$ cat src/rtl/gpio_in_if.sv
// Bus-side signals of the GPIO input peripheral: strobes, acknowledges, address and data.
interface gpio_in_if #(
    parameter int size_addr = 0
) ();
    logic                 read;
    logic                 write;
    logic                 ready_r;
    logic                 ready_w;
    logic [size_addr+1:0] address;
    logic [15:0]          data_in;
    logic [15:0]          data_out;

    modport master (
        output read, write, address, data_in,
        input  ready_r, ready_w, data_out
    );

    modport slave (
        input  read, write, address, data_in,
        output ready_r, ready_w, data_out
    );
endinterface

$ cat src/rtl/gpio_in.sv
// Synchronized GPIO inputs with sticky W1C edge flags and a maskable registered irq.
// Acks one cycle after each strobe, no wait states; data_out holds the last read until the next read.
module gpio_in #(
    parameter int size_addr   = 0,
    parameter int size        = 1,
    parameter int sync_stages = 2
) (
    input  logic              clk,
    input  logic              reset,
    gpio_in_if.slave          bus,
    input  logic [size*16-1:0] port_in,
    output logic              irq
);
    logic [15:0] sync_q   [size][sync_stages];
    logic [15:0] prev     [size];
    logic [15:0] rise     [size];
    logic [15:0] fall     [size];
    logic [15:0] mask     [size];
    logic [15:0] clr_rise [size];
    logic [15:0] clr_fall [size];
    logic        wr_mask  [size];
    logic [15:0] rd_val;
    logic [15:0] buffer;
    logic [31:0] port_idx;
    logic        irq_next;

    // A single-port build has no index bits at all, so the index is tied off.
    generate
        if (size_addr == 0) begin : g_single
            assign port_idx = '0;
        end else begin : g_multi
            assign port_idx = 32'(bus.address[size_addr+1:2]);
        end
    endgenerate

    always_comb begin
        rd_val   = '0;
        irq_next = 1'b0;
        for (int p = 0; p < size; p++) begin
            clr_rise[p] = '0;
            clr_fall[p] = '0;
            wr_mask[p]  = 1'b0;
            irq_next    = irq_next | (|((rise[p] | fall[p]) & mask[p]));
            if (port_idx == 32'(p)) begin
                if (bus.write) begin
                    case (bus.address[1:0])
                        2'd1:    clr_rise[p] = bus.data_in;
                        2'd2:    clr_fall[p] = bus.data_in;
                        2'd3:    wr_mask[p]  = 1'b1;
                        default: ;
                    endcase
                end
                case (bus.address[1:0])
                    2'd0:    rd_val = sync_q[p][sync_stages-1];
                    2'd1:    rd_val = rise[p];
                    2'd2:    rd_val = fall[p];
                    default: rd_val = mask[p];
                endcase
            end
        end
    end

    always_ff @(posedge clk or posedge reset) begin
        if (reset) begin
            for (int p = 0; p < size; p++) begin
                for (int k = 0; k < sync_stages; k++) begin
                    sync_q[p][k] <= '0;
                end
                prev[p] <= '0;
                rise[p] <= '0;
                fall[p] <= '0;
                mask[p] <= '0;
            end
            buffer      <= '0;
            bus.ready_r <= 1'b0;
            bus.ready_w <= 1'b0;
            irq         <= 1'b0;
        end else begin
            for (int p = 0; p < size; p++) begin
                sync_q[p][0] <= port_in[16*p +: 16];
                for (int k = 1; k < sync_stages; k++) begin
                    sync_q[p][k] <= sync_q[p][k-1];
                end
                prev[p] <= sync_q[p][sync_stages-1];
                // Clear first, then OR the new edge in, so a fresh edge beats a same-cycle W1C.
                rise[p] <= (rise[p] & ~clr_rise[p]) | (sync_q[p][sync_stages-1] & ~prev[p]);
                fall[p] <= (fall[p] & ~clr_fall[p]) | (~sync_q[p][sync_stages-1] & prev[p]);
                if (wr_mask[p]) begin
                    mask[p] <= bus.data_in;
                end
            end
            if (bus.read) begin
                buffer <= rd_val;
            end
            bus.ready_r <= bus.read;
            bus.ready_w <= bus.write;
            irq         <= irq_next;
        end
    end

    assign bus.data_out = buffer;
endmodule
$ cat src/flat_wrapper.sv
// flat-port wrapper written by rule: the top's interface ports become plain ports
module gpio_in_flat 
#(
    parameter int size_addr   = 0,
    parameter int size        = 1,
    parameter int sync_stages = 2
)
  (clk, reset, port_in, irq, bus_read, bus_write, bus_address, bus_data_in, bus_ready_r, bus_ready_w, bus_data_out);
  gpio_in_if #(.size_addr(size_addr)) bus_i ();
  input  logic clk;
  input  logic reset;
  input  logic [size*16-1:0] port_in;
  output logic irq;
  input wire logic [$bits(bus_i.read)-1:0] bus_read;
  input wire logic [$bits(bus_i.write)-1:0] bus_write;
  input wire logic [$bits(bus_i.address)-1:0] bus_address;
  input wire logic [$bits(bus_i.data_in)-1:0] bus_data_in;
  output wire logic [$bits(bus_i.ready_r)-1:0] bus_ready_r;
  output wire logic [$bits(bus_i.ready_w)-1:0] bus_ready_w;
  output wire logic [$bits(bus_i.data_out)-1:0] bus_data_out;
  assign bus_i.read = bus_read;
  assign bus_i.write = bus_write;
  assign bus_i.address = bus_address;
  assign bus_i.data_in = bus_data_in;
  assign bus_ready_r = bus_i.ready_r;
  assign bus_ready_w = bus_i.ready_w;
  assign bus_data_out = bus_i.data_out;
  gpio_in #(.size_addr(size_addr), .size(size), .sync_stages(sync_stages)) u_core (.clk(clk), .reset(reset), .bus(bus_i), .port_in(port_in), .irq(irq));
endmodule
$ cat config.mk
export PLATFORM = asap7
export DESIGN_NAME = gpio_in_flat
export DESIGN_NICKNAME = d
export VERILOG_FILES = /design/src/rtl/gpio_in_if.sv /design/src/rtl/gpio_in.sv /design/src/flat_wrapper.sv
export SDC_FILE = /design/constraint.sdc
export NUM_CORES = 1
export LEC_CHECK = 0
export ABC_AREA = 1
export ABC_CLOCK_PERIOD_IN_PS = 620
export BUFFER_PORTS_ARGS = -buffer_cell BUFx2_ASAP7_75t_R
export CORE_UTILIZATION = 35
export CORNER = BC
export DETAILED_ROUTE_END_ITERATION = 10
export GPL_TIMING_DRIVEN = 0
export PLACE_DENSITY_LB_ADDON = 0.1
export SLEW_MARGIN = 25
export SYNTH_ARGS = -nofsm -noshare
export SYNTH_HDL_FRONTEND = slang
export SYNTH_SLANG_ARGS = --single-unit
$ cat constraint.sdc
# times in ps, capacitances in fF
create_clock -name clk -period 620 [get_ports clk]
set_input_delay 93 -clock clk [delete_from_list [all_inputs] [get_ports clk]]
set_output_delay 93 -clock clk [all_outputs]
set_load 1 [all_outputs]
* Word-level counts from Yosys, hierarchy flattened *
Index checks and enable logic that the tools add are counted.

storage, ports and cells
  register bits = 115
  input port bits = 38
  output and inout bits = 19
  logic and storage cells = 34

cells by class
  eq/ne operators = 3
  mux-type cells = 7
  bitwise operators = 12
  reductions and logical operators = 2

operators with widths
  cell                                                  count
  AND 16 bit                                            5
  two-way mux 16 bit                                    4
  NOT 16 bit                                            4
  OR 16 bit                                             3
  case mux 16 bit (3 select lines)                      1
  OR reduction 16 bit                                   1
  equality test 2 bit (second input constant)           2
  equality test 2 x 1 -> 1 bit (second input constant)  1
  zero test 2 bit                                       1
  two-way mux 1 bit                                     2

* Longest topological paths before layout *
Gate-level depths: netlist of run 1.

  depth after elaboration = 6
  depth in mapped cells = 7
  mapped depth without buffers = 5

* Least setup slack after synthesis of run 1 *
OpenSTA, ideal clock, no wires.

  path type = input to register
  from = input bus_address[0]
  to = register u_core.buffer[0] (netlist: u_core.bus.data_out[0])
  library setup time = 15.1 ps
  data arrival time = 173.2 ps
  required time = 604.9 ps
  path slack = 431.7 ps
  cell stages on the path = 6
  path buffers = 2
  cell sequence = BUFx6f -> NAND2x2 -> BUFx6f -> NOR2x1 -> AOI211x1 -> AOI21x1

between the ends
  longest elaborated chain between the ends = 2
  elaborated cells on any way between the ends = 4
  those cells by class = eq/ne: 2; mux: 1; reduce/logical: 1

ends and longest elaborated chain
  element                                            RTL line            text
  start: declaration                                 flat_wrapper.sv:16  input wire logic [$bits(bus_i.address)-1:0] bus_address;
  equality test 2 bit, or another cell as far along  gpio_in.sv:53       case (bus.address[1:0])
  case mux 16 bit (3 select lines) (*)               gpio_in.sv:53
  end signal: assignment                             gpio_in.sv:93       buffer <= rd_val;
  end: declaration                                   gpio_in.sv:23       logic [15:0] buffer;

Every way passes the cells marked *; elsewhere a longest branch is shown, timed or not.
A chain may end at the register's enable or synchronous reset.

* Final worst setup path of run 1 *
  from = register u_core.buffer[14] (netlist: u_core.bus.data_out[14])
  to = output bus_data_out[14]

RTL lines
  element           RTL line            text
  end: declaration  flat_wrapper.sv:20  output wire logic [$bits(bus_i.data_out)-1:0] bus_data_out;

No word-level cell between the ends.

==> results.md, run 1 <==
- Status: completed
- CTS Buffer Depth: 2
- Crit-path cells: INVx1 -> BUFx2
- Clk Latency, worst-skew pair: 62 ps
- Layout Area Growth over Synthesis: 24.70%
- Avg Inst Size Synth: 0.1668 um2
- Share of power burned in registers: 0.384
- Overflow after GRT: 0
- Cell Area, Synth: 75.39 um2
- Leakage: 41.97 nW
- Core area: 213.4 um2
- CP Class: register to primary output
- FMAX: 4506 MHz
- Crit-path max cell delay: 38 ps
- Post-route DRC: 0
- CTS buffer count: 17
- Required @ worst endpoint: 527 ps
- Share of post-route cells with drive strength above 1: 0.2443
- Diode count: 0
- Routability cong.: 0.5657
- Setup slack, reg-to-reg: 491 ps
- Largest net degree at the start of global routing: 38
- Via-per-instance ratio: 6.107
- Gate power share: 0.149
- Via Count: 4,660
- All-Layer GR Usage: 0.07016
- Final-report hold violation count: 0
- Switching part of the total: 0.2730
- Cells after Synth: 452
- Worst Path Arrival: 129 ps
- P_int: 551.1 uW
- Register area share after synthesis: 0.5782
- MaxCap Viol Count: 0
- Vias in the first global route: 4,506
- Flops & latches, synth: 115
- Clock sink count: 115
- Hold Buf Count CTS: 0
- Clock power share: 0.467
- DR pass1 iterations: 4
- Row cnt: 54
- Max IR drop VDD: 2759 uV
- Layout Utilization: 0.4406
- Top Ports: 57
- Initial drt markers: 72
- Hold Path Class: register to register
- Slowest CP cell: DFFASRHQNx1
- Total Wirelength: 1553 um
- CP Max Fanout: 2
- Post-CTS Setup Bufs: 0
- Setup Skew: 3.698 ps
- Clock transition at path regs: 11 ps
- Most used DFF post-synth: DFFASRHQNx1
- Post-detailed-route count of antenna-violating nets: 0
- Setup TNS: 0 ps
- Placed cells: 731
- Count of input and output buffers: 54
- CTS Root Cell: BUFx4
- Worst path bufs/invs: 2
- CTS tree: built
- Tmin final: 221.9 ps
- CP top delay family: flip-flops
- Power Density: 8064 nW/um2
- First-pass GRT wire length: 2386 um
- Synth async-reset ratio: 1.000
- Starting density of the core: 0.3534
- Die width: 16.68 um
- Wire length per cell: 2.035 um
- Post-synth top cells: DFFASRHQNx1 (115), INVx1 (67), NOR2x1 (50), AOI21x1 (49), AO21x1 (32)
- Synth area leader: DFFASRHQNx1
- Ys Warns: 1
- FILL cells: 1,086
- Slew HR: 0.8073
- Synth top area share: 0.5782
- Fin crit share: 0.3580
- Setup ws final: 398.1 ps
- Final count of negative-setup-slack endpoints: 0
- Post-DP HPWL: 1086 um
- Die area: 278.1 um2
- Number of H-tree levels: 4
- Distinct cells, synth: 22
- Final net count: 680
- Post-CTS sizing: 0
- Slew Limit Fails: 0
- Synth top area cells: DFFASRHQNx1 (58%), AOI21x1 (7.6%), NOR2x1 (5.8%)
- Crit end category: primary output
- Worst-margin pin slew: 61.65 ps
- CP Launch Type: register
- Final Instance Count excl. Fillers: 763
- Height of the die: 16.68 um
- Sw Pwr: 206.9 uW
- RSZ-0062 raised after global routing: no
- Pre-CTS WS: 401.0 ps
- Count leader, synth: DFFASRHQNx1
[cells by family (layout without fill, tap and decap cells)]
| logic type | after synthesis | count (layout) | synth area share |
|---|---|---|---|
| and+or+nand+nor | 108 | 108 | 0.1441 |
| other | 1 | 115 | 0.0005802 |
| AOI/OAI and AO/OA | 141 | 141 | 0.2098 |
| DFF | 115 | 115 | 0.5782 |
| buffers and inverters | 87 | 176 | 0.06730 |
[state kept, by name (all words and copies together), names as in the netlist]
name and count:
u_core.sync_q 32, u_core.bus.data_out 16, u_core.fall 16, u_core.mask 16
u_core.prev 16, u_core.rise 16, u_core.bus.ready_r 1, u_core.bus.ready_w 1
u_core.irq 1
[through the flow]
step                      power [mW]  area [um2]  hold slack [ps]
final                         0.7581       94.01            28.40
after global routing          0.7811       94.01            25.91
after CTS                     0.7638       94.01            27.95
after floorplan               0.3842       80.38            30.83
after detailed placement      0.4093       88.46            31.32
after global placement        0.4094       87.47            30.86
[layer usage]
| layer | global-route usage | up-vias | wire length [um] |
|---|---|---|---|
| M1 | - | 1713 | - |
| M2 | 0.1552 | 2709 | 622 |
| M3 | 0.1439 | 192 | 791 |
| M4 | 0.02397 | 46 | 95 |
| M5 | 0.02033 | 0 | 43 |
| M6 | 0 | 0 | 0 |
| M7 | 0 | - | 0 |
[power groups by stage]
stage               Clock (mW)  Sequential, mW  Combinational [mW]
floorplan                    0           0.296              0.0883
global placement             0           0.299               0.110
detailed placement           0           0.296               0.114
CTS                      0.359           0.291               0.114
global route             0.369           0.292               0.120
finish                   0.354           0.291               0.113
[final timing paths]
kind,cells past startpoint,startpoint,to
max in group asynchronous,4,reset,u_core.bus.data_out[0]$_DFFE_PP0P_
max,2,u_core.bus.data_out[14]$_DFFE_PP0P_,bus_data_out[14]
min in group asynchronous,2,reset,u_core.sync_q[13]$_DFF_PP0_
min,1,u_core.sync_q[27]$_DFF_PP0_,u_core.sync_q[11]$_DFF_PP0_
min reg2reg,1,u_core.sync_q[27]$_DFF_PP0_,u_core.sync_q[11]$_DFF_PP0_
max reg2reg,5,u_core.mask[3]$_DFFE_PP0P_,u_core.irq$_DFF_PP0_
[layout make-up]
type | count | area [um2] | area share
Clock buffer | 27 | 5.161 | 0.05490
Buffer | 18 | 1.983 | 0.02109
Clock inverter | 5 | 0.3937 | 0.004187
Multi-Input combinational cell | 249 | 26.68 | 0.2838
Inverter | 69 | 3.120 | 0.03319
Sequential cell | 115 | 43.59 | 0.4637
Tap cell | 108 | 3.149 | 0.03350
Timing Repair Buffer | 57 | 4.899 | 0.05211
Tie cell | 115 | 5.030 | 0.05350
[cells in the final DEF, fill, tap and decap left out, drive strengths merged]
master and count:
OA21 31, TIEHI 115, BUF 102, INV 74, AND2 16, AO21 32, NOR2 51, NOR3 15
AOI211 13, AOI21 49, DFFASRHQN 115, NAND2 25, OAI21 16, NAND3 1
(Power assumes the default switching activity.)
==> inputs of run 2 (changes only) <==
--- a/config.mk
+++ b/config.mk
@@ -5,8 +5,8 @@
 export SDC_FILE = /design/constraint.sdc
 export NUM_CORES = 1
 export LEC_CHECK = 0
-export ABC_AREA = 1
-export ABC_CLOCK_PERIOD_IN_PS = 620
+export ABC_AREA = 0
+export ABC_CLOCK_PERIOD_IN_PS = 230
 export BUFFER_PORTS_ARGS = -buffer_cell BUFx2_ASAP7_75t_R
 export CORE_UTILIZATION = 35
 export CORNER = BC
==> constraint.sdc (replaced) <==
# times in ps, capacitances in fF
create_clock -name clk -period 230 [get_ports clk]
set_input_delay 34.5 -clock clk [delete_from_list [all_inputs] [get_ports clk]]
set_output_delay 34.5 -clock clk [all_outputs]
set_load 1 [all_outputs]
==> run 2 against run 1 <==
Net effect:
- sequential cell count unchanged
- critical path type unchanged
- non-clock buffer count up 71
- worst setup slack got worse by 330 ps
==> results.md, run 2 <==
- Row cnt: 51 (-5.6%)
- Synth area leader: DFFASRHQNx1
- Count of input and output buffers: 55 (+1.9%)
- Vias in the first global route: 4,394 (-2.5%)
- Die area: 258.6 um2 (-7.0%)
- Initial drt markers: 97 (+35%)
- Most common cell after layout, fill and taps aside: BUFx2
- CP Class: register to primary output
- Die width: 16.08 um (-3.6%)
- Diode count: 0 (unchanged)
- Share of power burned in registers: 0.398 (+0.014)
- FILL cells: 984 (-9.4%)
- Total Wirelength: 1468 um (-5.5%)
- Register name with the most flops: u_core.sync_q
- Wire length per cell: 1.914 um (-6.0%)
- Post-DP HPWL: 1001 um (-7.8%)
- Routability cong.: 0.5512 (-2.6%)
- Max IR drop VDD: 7541 uV (+170%)
- Wire length on M3: 746 um (-5.7%)
- RSZ-0062 raised after global routing: no
- CP Launch Type: register
- Synth top area share: 0.6282 (+0.04993)
- Top Ports: 57 (unchanged)
- Post-CTS sizing: 0 (unchanged)
- Worst-margin pin slew: 87.16 ps (+25.51 ps)
- Sw Pwr: 495.2 uW (+140%)
- Synth async-reset ratio: 1.000 (unchanged)
- CTS buffer count: 17 (unchanged)
- Max reg flops: 32 (unchanged)
- MaxCap Viol Count: 0 (unchanged)
- Clock sink count: 115 (unchanged)
- Power Density: 21,120 nW/um2 (+160%)
- Distinct cells, synth: 25 (+14%)
- Switching part of the total: 0.2542 (-0.01879)
- Number of H-tree levels: 4 (unchanged)
- Status: completed
- Cells after Synth: 393 (-13%)
- Final-report hold violation count: 0 (unchanged)
- Most frequent cells in the layout: BUFx2 (134), DFFASRHQNx1 (115), TIEHIx1 (115)
- Synth top area cells: DFFASRHQNx1 (63%), AO21x1 (6.8%), AOI21x1 (5.4%)
- Slew Limit Fails: 0 (unchanged)
- Final net count: 693 (+1.9%)
- Worst Setup EP: bus_data_out[8]
- RR Endpoint: u_core.irq$_DFF_PP0_
- Count leader, synth: DFFASRHQNx1
- Leakage: 43.31 nW (+3.2%)
- Via-per-instance ratio: 5.919 (-3.1%)
- Ys Warns: 1 (unchanged)
- Hold Path Class: primary input to register
- Setup ws final: 66.72 ps (-331.3 ps)
- Most used DFF post-synth: DFFASRHQNx1
- Starting density of the core: 0.3590 (+0.005621)
- Clock transition at path regs: 10 ps (-2 ps)
- First-pass GRT wire length: 2306 um (-3.4%)
- CTS Buffer Depth: 2 (unchanged)
- Via Count: 4,540 (-2.6%)
- Critical Path Start: u_core.bus.data_out[8]$_DFFE_PP0P_
- Reg2reg start: u_core.rise[9]$_DFF_PP0_
- Clk Latency, worst-skew pair: 61 ps (about the same)
- Required @ worst endpoint: 196 ps (-332 ps)
- Post-detailed-route count of antenna-violating nets: 0 (unchanged)
- Pre-CTS WS: 59.29 ps (-341.8 ps)
- Register area share after synthesis: 0.6282 (+0.04993)
- P_int: 1.453 mW (+160%)
- Avg Inst Size Synth: 0.1766 um2 (+5.9%)
- Post-CTS Setup Bufs: 0 (unchanged)
- Final count of negative-setup-slack endpoints: 0 (unchanged)
- M2 wire length: 578 um (-7.1%)
- CP Max Fanout: 2 (unchanged)
- Footprint of the multi-input gates: 21.21 um2 (-20%)
- Tmin final: 163.3 ps
- Worst Path Arrival: 129 ps (about the same)
- Flops & latches, synth: 115 (unchanged)
- Gate power share: 0.157 (+0.008)
- R2R cell count: 4 (-1)
- Share of post-route cells with drive strength above 1: 0.3850 (+0.1407)
- CTS tree: built
- Height of the die: 16.08 um (-3.6%)
- Sequential cell area: 43.59 um2 (unchanged)
- M4 Wirelength: 103 um (+8.4%)
- Post-synth top cells: DFFASRHQNx1 (115), AO21x1 (54), INVx1 (54), AND2x2 (32), AOI21x1 (32)
- Crit end category: primary output
- Setup slack, reg-to-reg: 94 ps (-397 ps)
- Setup TNS: 0 ps (unchanged)
- Post-route DRC: 0 (unchanged)
- FMAX: 6124 MHz
- All-Layer GR Usage: 0.07199 (+0.001834)
- CTS Root Cell: BUFx4
- Hold slack: 3.009 ps (-25.39 ps)
- Setup Skew: 3.467 ps (-0.2309 ps)
- Fin crit share: 0.7099
- Slew HR: 0.7276 (-0.07971)
- Overflow after GRT: 0 (unchanged)
- Core area: 193.3 um2 (-9.4%)
- Largest net degree at the start of global routing: 45 (+18%)
- DR pass1 iterations: 2 (-2)
- Clock power share: 0.445 (-0.022)
- Cell Area, Synth: 69.40 um2 (-7.9%)
- Layout Area Growth over Synthesis: 32.94%
## run 2: changes by cell type after synthesis, moves of 10 or more
cell / change
NOR2x1: -50
AO21x2: +10
AND2x2: +16
OA222x2: +16
AOI21x1: -17
INVx1: -13
NOR3x1: -15
AOI211x1: -13
AO21x1: +22
OA21x2: -15
## run 2: kinds of logic after synthesis
group | synth area share
other cells | 0.0006303
simple gates | 0.07836
flops | 0.6282
compound gates | 0.2273
buf+inv | 0.06555
## run 2: timing repair
action	4_1_cts	5_1_grt
hold buffers	71	1
endpoints found under the hold margin	100	1
endpoints found under the setup margin	0	0
## run 2: power by group through the flow
stage	logic (mW)	registers, mW	clock network (mW)
6_report	0.307	0.775	0.866
3_5_place_dp	0.282	0.788	0
5_1_grt	0.324	0.780	0.904
4_1_cts	0.309	0.776	0.879
2_1_floorplan	0.217	0.783	0
3_3_place_gp	0.275	0.791	0
## run 2: metal layers
layer	part of all wire	vias up	GRT usage
M5	0.027	2	0.02032
M7	0	-	0
M4	0.070	39	0.02530
M1	-	1726	-
M2	0.39	2584	0.1600
M3	0.51	189	0.1464
M6	0	0	0
## run 2: layout make-up
cell class,count,share of cell area
sequential,115,0.4725
multi-input combinational,204,0.2299
timing repair buffer,129,0.1073
tie,115,0.05452
clock buffer,26,0.05152
tap,102,0.03224
inverter,56,0.02750
buffer,17,0.02212
clock inverter,3,0.002370
## run 2: metrics by stage
stage	utilization	instances	total power [mW]	area [um2]
6_report	0.4772	767	1.948	92.26
5_1_grt	0.4772	767	2.007	92.26
4_1_cts	0.4768	766	1.964	92.19
3_5_place_dp	0.4244	666	1.070	82.04
3_3_place_gp	0.4210	664	1.066	81.39
2_1_floorplan	-	507	0.9995	74.40
## run 2: how the worst min path moves through the flow
stage	startpoint	depth (start not counted)	slack [ps]	end
after global placement	u_core.sync_q[27]$_DFF_PP0_	1	31	u_core.sync_q[11]$_DFF_PP0_
after CTS	bus_write	3	0.4	u_core.bus.ready_w$_DFF_PP0_
after detailed placement	u_core.sync_q[25]$_DFF_PP0_	1	31	u_core.sync_q[9]$_DFF_PP0_
final	bus_address[1]	3	3	u_core.bus.data_out[11]$_DFFE_PP0P_
after global routing	bus_address[1]	3	0.3	u_core.bus.data_out[11]$_DFFE_PP0P_
after floorplan	bus_read	0	25	u_core.bus.ready_r$_DFF_PP0_
## run 2: worst max-delay path: stages, from the launching register on
cell and delay [ps]:
DFFASRHQNx1 45, INVx1 10, BUFx2 14
==> inputs of run 3 (changes only) <==
--- a/config.mk
+++ b/config.mk
@@ -6,7 +6,7 @@
 export NUM_CORES = 1
 export LEC_CHECK = 0
 export ABC_AREA = 0
-export ABC_CLOCK_PERIOD_IN_PS = 230
+export ABC_CLOCK_PERIOD_IN_PS = 140
 export BUFFER_PORTS_ARGS = -buffer_cell BUFx2_ASAP7_75t_R
 export CORE_UTILIZATION = 35
 export CORNER = BC
==> constraint.sdc (replaced) <==
# times in ps, capacitances in fF
create_clock -name clk -period 140 [get_ports clk]
set_input_delay 21 -clock clk [delete_from_list [all_inputs] [get_ports clk]]
set_output_delay 21 -clock clk [all_outputs]
set_load 1 [all_outputs]
==> run 3 against run 2 <==
Net effect:
- the run now ends with setup timing unresolved
- clock skew is 0.061 ps higher
- global-route usage is 0.15 points higher
- first-iteration DRC count is 14% lower
- design area is 3.8% higher
- routed wire length is 1.9% higher
- core utilization is 1.8 points higher
- worst setup slack worse by 76 ps
- sequential cell count stayed put
- critical path type unchanged
- critical endpoint unchanged
==> results.md, run 3 (same netlist as run 2, synthesis figures left out) <==
- Share of post-route cells with drive strength above 1: 0.4223 (+0.03735)
- Min-delay src: bus_data_in[2]
- Tmin final: 149.4 ps
- Final count of negative-setup-slack endpoints: 16 (+16)
- Post-detailed-route count of antenna-violating nets: 0 (unchanged)
- Vias in the first global route: 4,574 (+4.1%)
- Post-DP HPWL: 1001 um (unchanged)
- Die width: 16.08 um (unchanged)
- Worst Path Arrival: 128 ps (about the same)
- CP Class: register to primary output
- Clk Latency, worst-skew pair: 61 ps (about the same)
- Slew HR: 0.7851 (+0.05743)
- First-pass GRT wire length: 2367 um (+2.6%)
- Violated checks: setup timing
- Register name with the most flops: u_core.sync_q
- Slew Limit Fails: 0 (unchanged)
- Leakage: 45.81 nW (+5.8%)
- CTS tree: built
- Core area: 193.3 um2 (unchanged)
- Total power: 3.244 mW (+66%)
- RSZ-0062 raised after global routing: yes
- CP Max Fanout: 2 (unchanged)
- Wire length per cell: 1.847 um (-3.5%)
- Post-route design area: 95.73 um2 (+3.8%)
- All-Layer GR Usage: 0.07346 (+0.001471)
- Most frequent cells in the layout: BUFx2 (154), DFFASRHQNx1 (115), TIEHIx1 (115)
- Status: finished with violations
- Post-route DRC: 0 (unchanged)
- CTS Root Cell: BUFx4
- Hold Path Class: primary input to register
- Critical Path Start: u_core.bus.data_out[8]$_DFFE_PP0P_
- Most common cell after layout, fill and taps aside: BUFx2
- Largest net degree at the start of global routing: 45 (unchanged)
- Layout Utilization: 0.4952 (+0.01795)
- Layout Area Growth over Synthesis: 37.94%
- Initial drt markers: 83 (-14%)
- Power Density: 33,880 nW/um2 (+60%)
- FILL cells: 993 (+0.91%)
- Setup ws final: -9.445 ps (-76.16 ps)
- CTS buffer count: 17 (unchanged)
- Placed instance area: 82.04 um2 (unchanged)
- CP Launch Type: register
- Overflow after GRT: 0 (unchanged)
- Fin crit share: 1.067
- Starting density of the core: 0.3590 (unchanged)
- Diode count: 0 (unchanged)
- Max IR drop VDD: 12,450 uV (+65%)
- FMAX: 6691 MHz
- Final net count: 736 (+6.2%)
- Setup Skew: 3.527 ps (+0.06054 ps)
- Row cnt: 51 (unchanged)
- Via Count: 4,719 (+3.9%)
- Via-per-instance ratio: 5.826 (-1.6%)
- Clock transition at path regs: 11 ps (about the same)
- Height of the die: 16.08 um (unchanged)
- Worst-margin pin slew: 68.78 ps (-18.38 ps)
- Number of H-tree levels: 4 (unchanged)
- Total Wirelength: 1496 um (+1.9%)
- Crit end category: primary output
- Setup slack, reg-to-reg: 6 ps (-88 ps)
- CTS Buffer Depth: 2 (unchanged)
- Die area: 258.6 um2 (unchanged)
- MaxCap Viol Count: 0 (unchanged)
- Routability cong.: 0.5512 (unchanged)
- Max reg flops: 32 (unchanged)
- Final-report hold violation count: 0 (unchanged)
- Top Ports: 57 (unchanged)
- Pre-CTS WS: -17.21 ps (-76.50 ps)
- Count of input and output buffers: 55 (unchanged)
- Clock sink count: 115 (unchanged)
- Reg2reg start: u_core.fall[2]$_DFF_PP0_
- DR pass1 iterations: 2 (unchanged)
- Required @ worst endpoint: 119 ps (-77 ps)
[run 3: final cells by class]
class	instances	area (um2)	area share
Buffer	17	2.041	0.02132
Tap cell	102	2.974	0.03107
Multi-Input combinational cell	204	21.21	0.2216
Timing Repair Buffer	172	13.37	0.1397
Clock buffer	26	4.753	0.04965
Clock inverter	3	0.2187	0.002284
Tie cell	115	5.030	0.05254
Sequential cell	115	43.59	0.4554
Inverter	56	2.537	0.02650
[run 3: per-layer routing]
| metal | global-route usage | wire length, um | up-vias |
|---|---|---|---|
| M1 | - | - | 1812 |
| M2 | 0.1609 | 583 | 2687 |
| M3 | 0.1526 | 777 | 183 |
| M4 | 0.02530 | 97 | 37 |
| M5 | 0.01954 | 37 | 0 |
| M6 | 0 | 0 | 0 |
| M7 | 0 | 0 | - |
[run 3: final timing paths]
check                                                      to  cells past startpoint
max                                           bus_data_out[8]                      2
min                                u_core.mask[2]$_DFFE_PP0P_                      4
max reg2reg                              u_core.irq$_DFF_PP0_                      4
min reg2reg                        u_core.sync_q[3]$_DFF_PP0_                      1
max in group asynchronous  u_core.bus.data_out[0]$_DFFE_PP0P_                      6
min in group asynchronous           u_core.rise[14]$_DFF_PP0_                      5
[run 3: metrics by stage]
| step | hold WS [ps] | TNS [ps] | instances |
|---|---|---|---|
| CTS | 0.1087 | -130.1 | 805 |
| floorplan | 11.03 | 0 | 507 |
| detailed placement | 22.10 | -526.8 | 666 |
| global route | 0.03096 | -205.4 | 810 |
| finish | 2.104 | -84.87 | 810 |
| global placement | 22.04 | -3585 | 664 |
[run 3: where the power goes]
part / internal, mW / total (mW) / switching (mW) / leakage [nW]
sequential: 1.19 / 1.27 / 0.0870 / 14.1
combinational: 0.301 / 0.546 / 0.245 / 27.1
clock: 0.933 / 1.42 / 0.491 / 4.55
[run 3: worst max-delay path: stages, from the launching register on]
cell and delay, ps:
DFFASRHQNx1 45, INVx1 10, BUFx3 13
[run 3: what timing repair did]
action                     CTS  global route
hold endpoints to repair   101             2
setup endpoints to repair   19            20
setup buffers                1             3
gates resized for setup     19             0
hold buffers               109             2
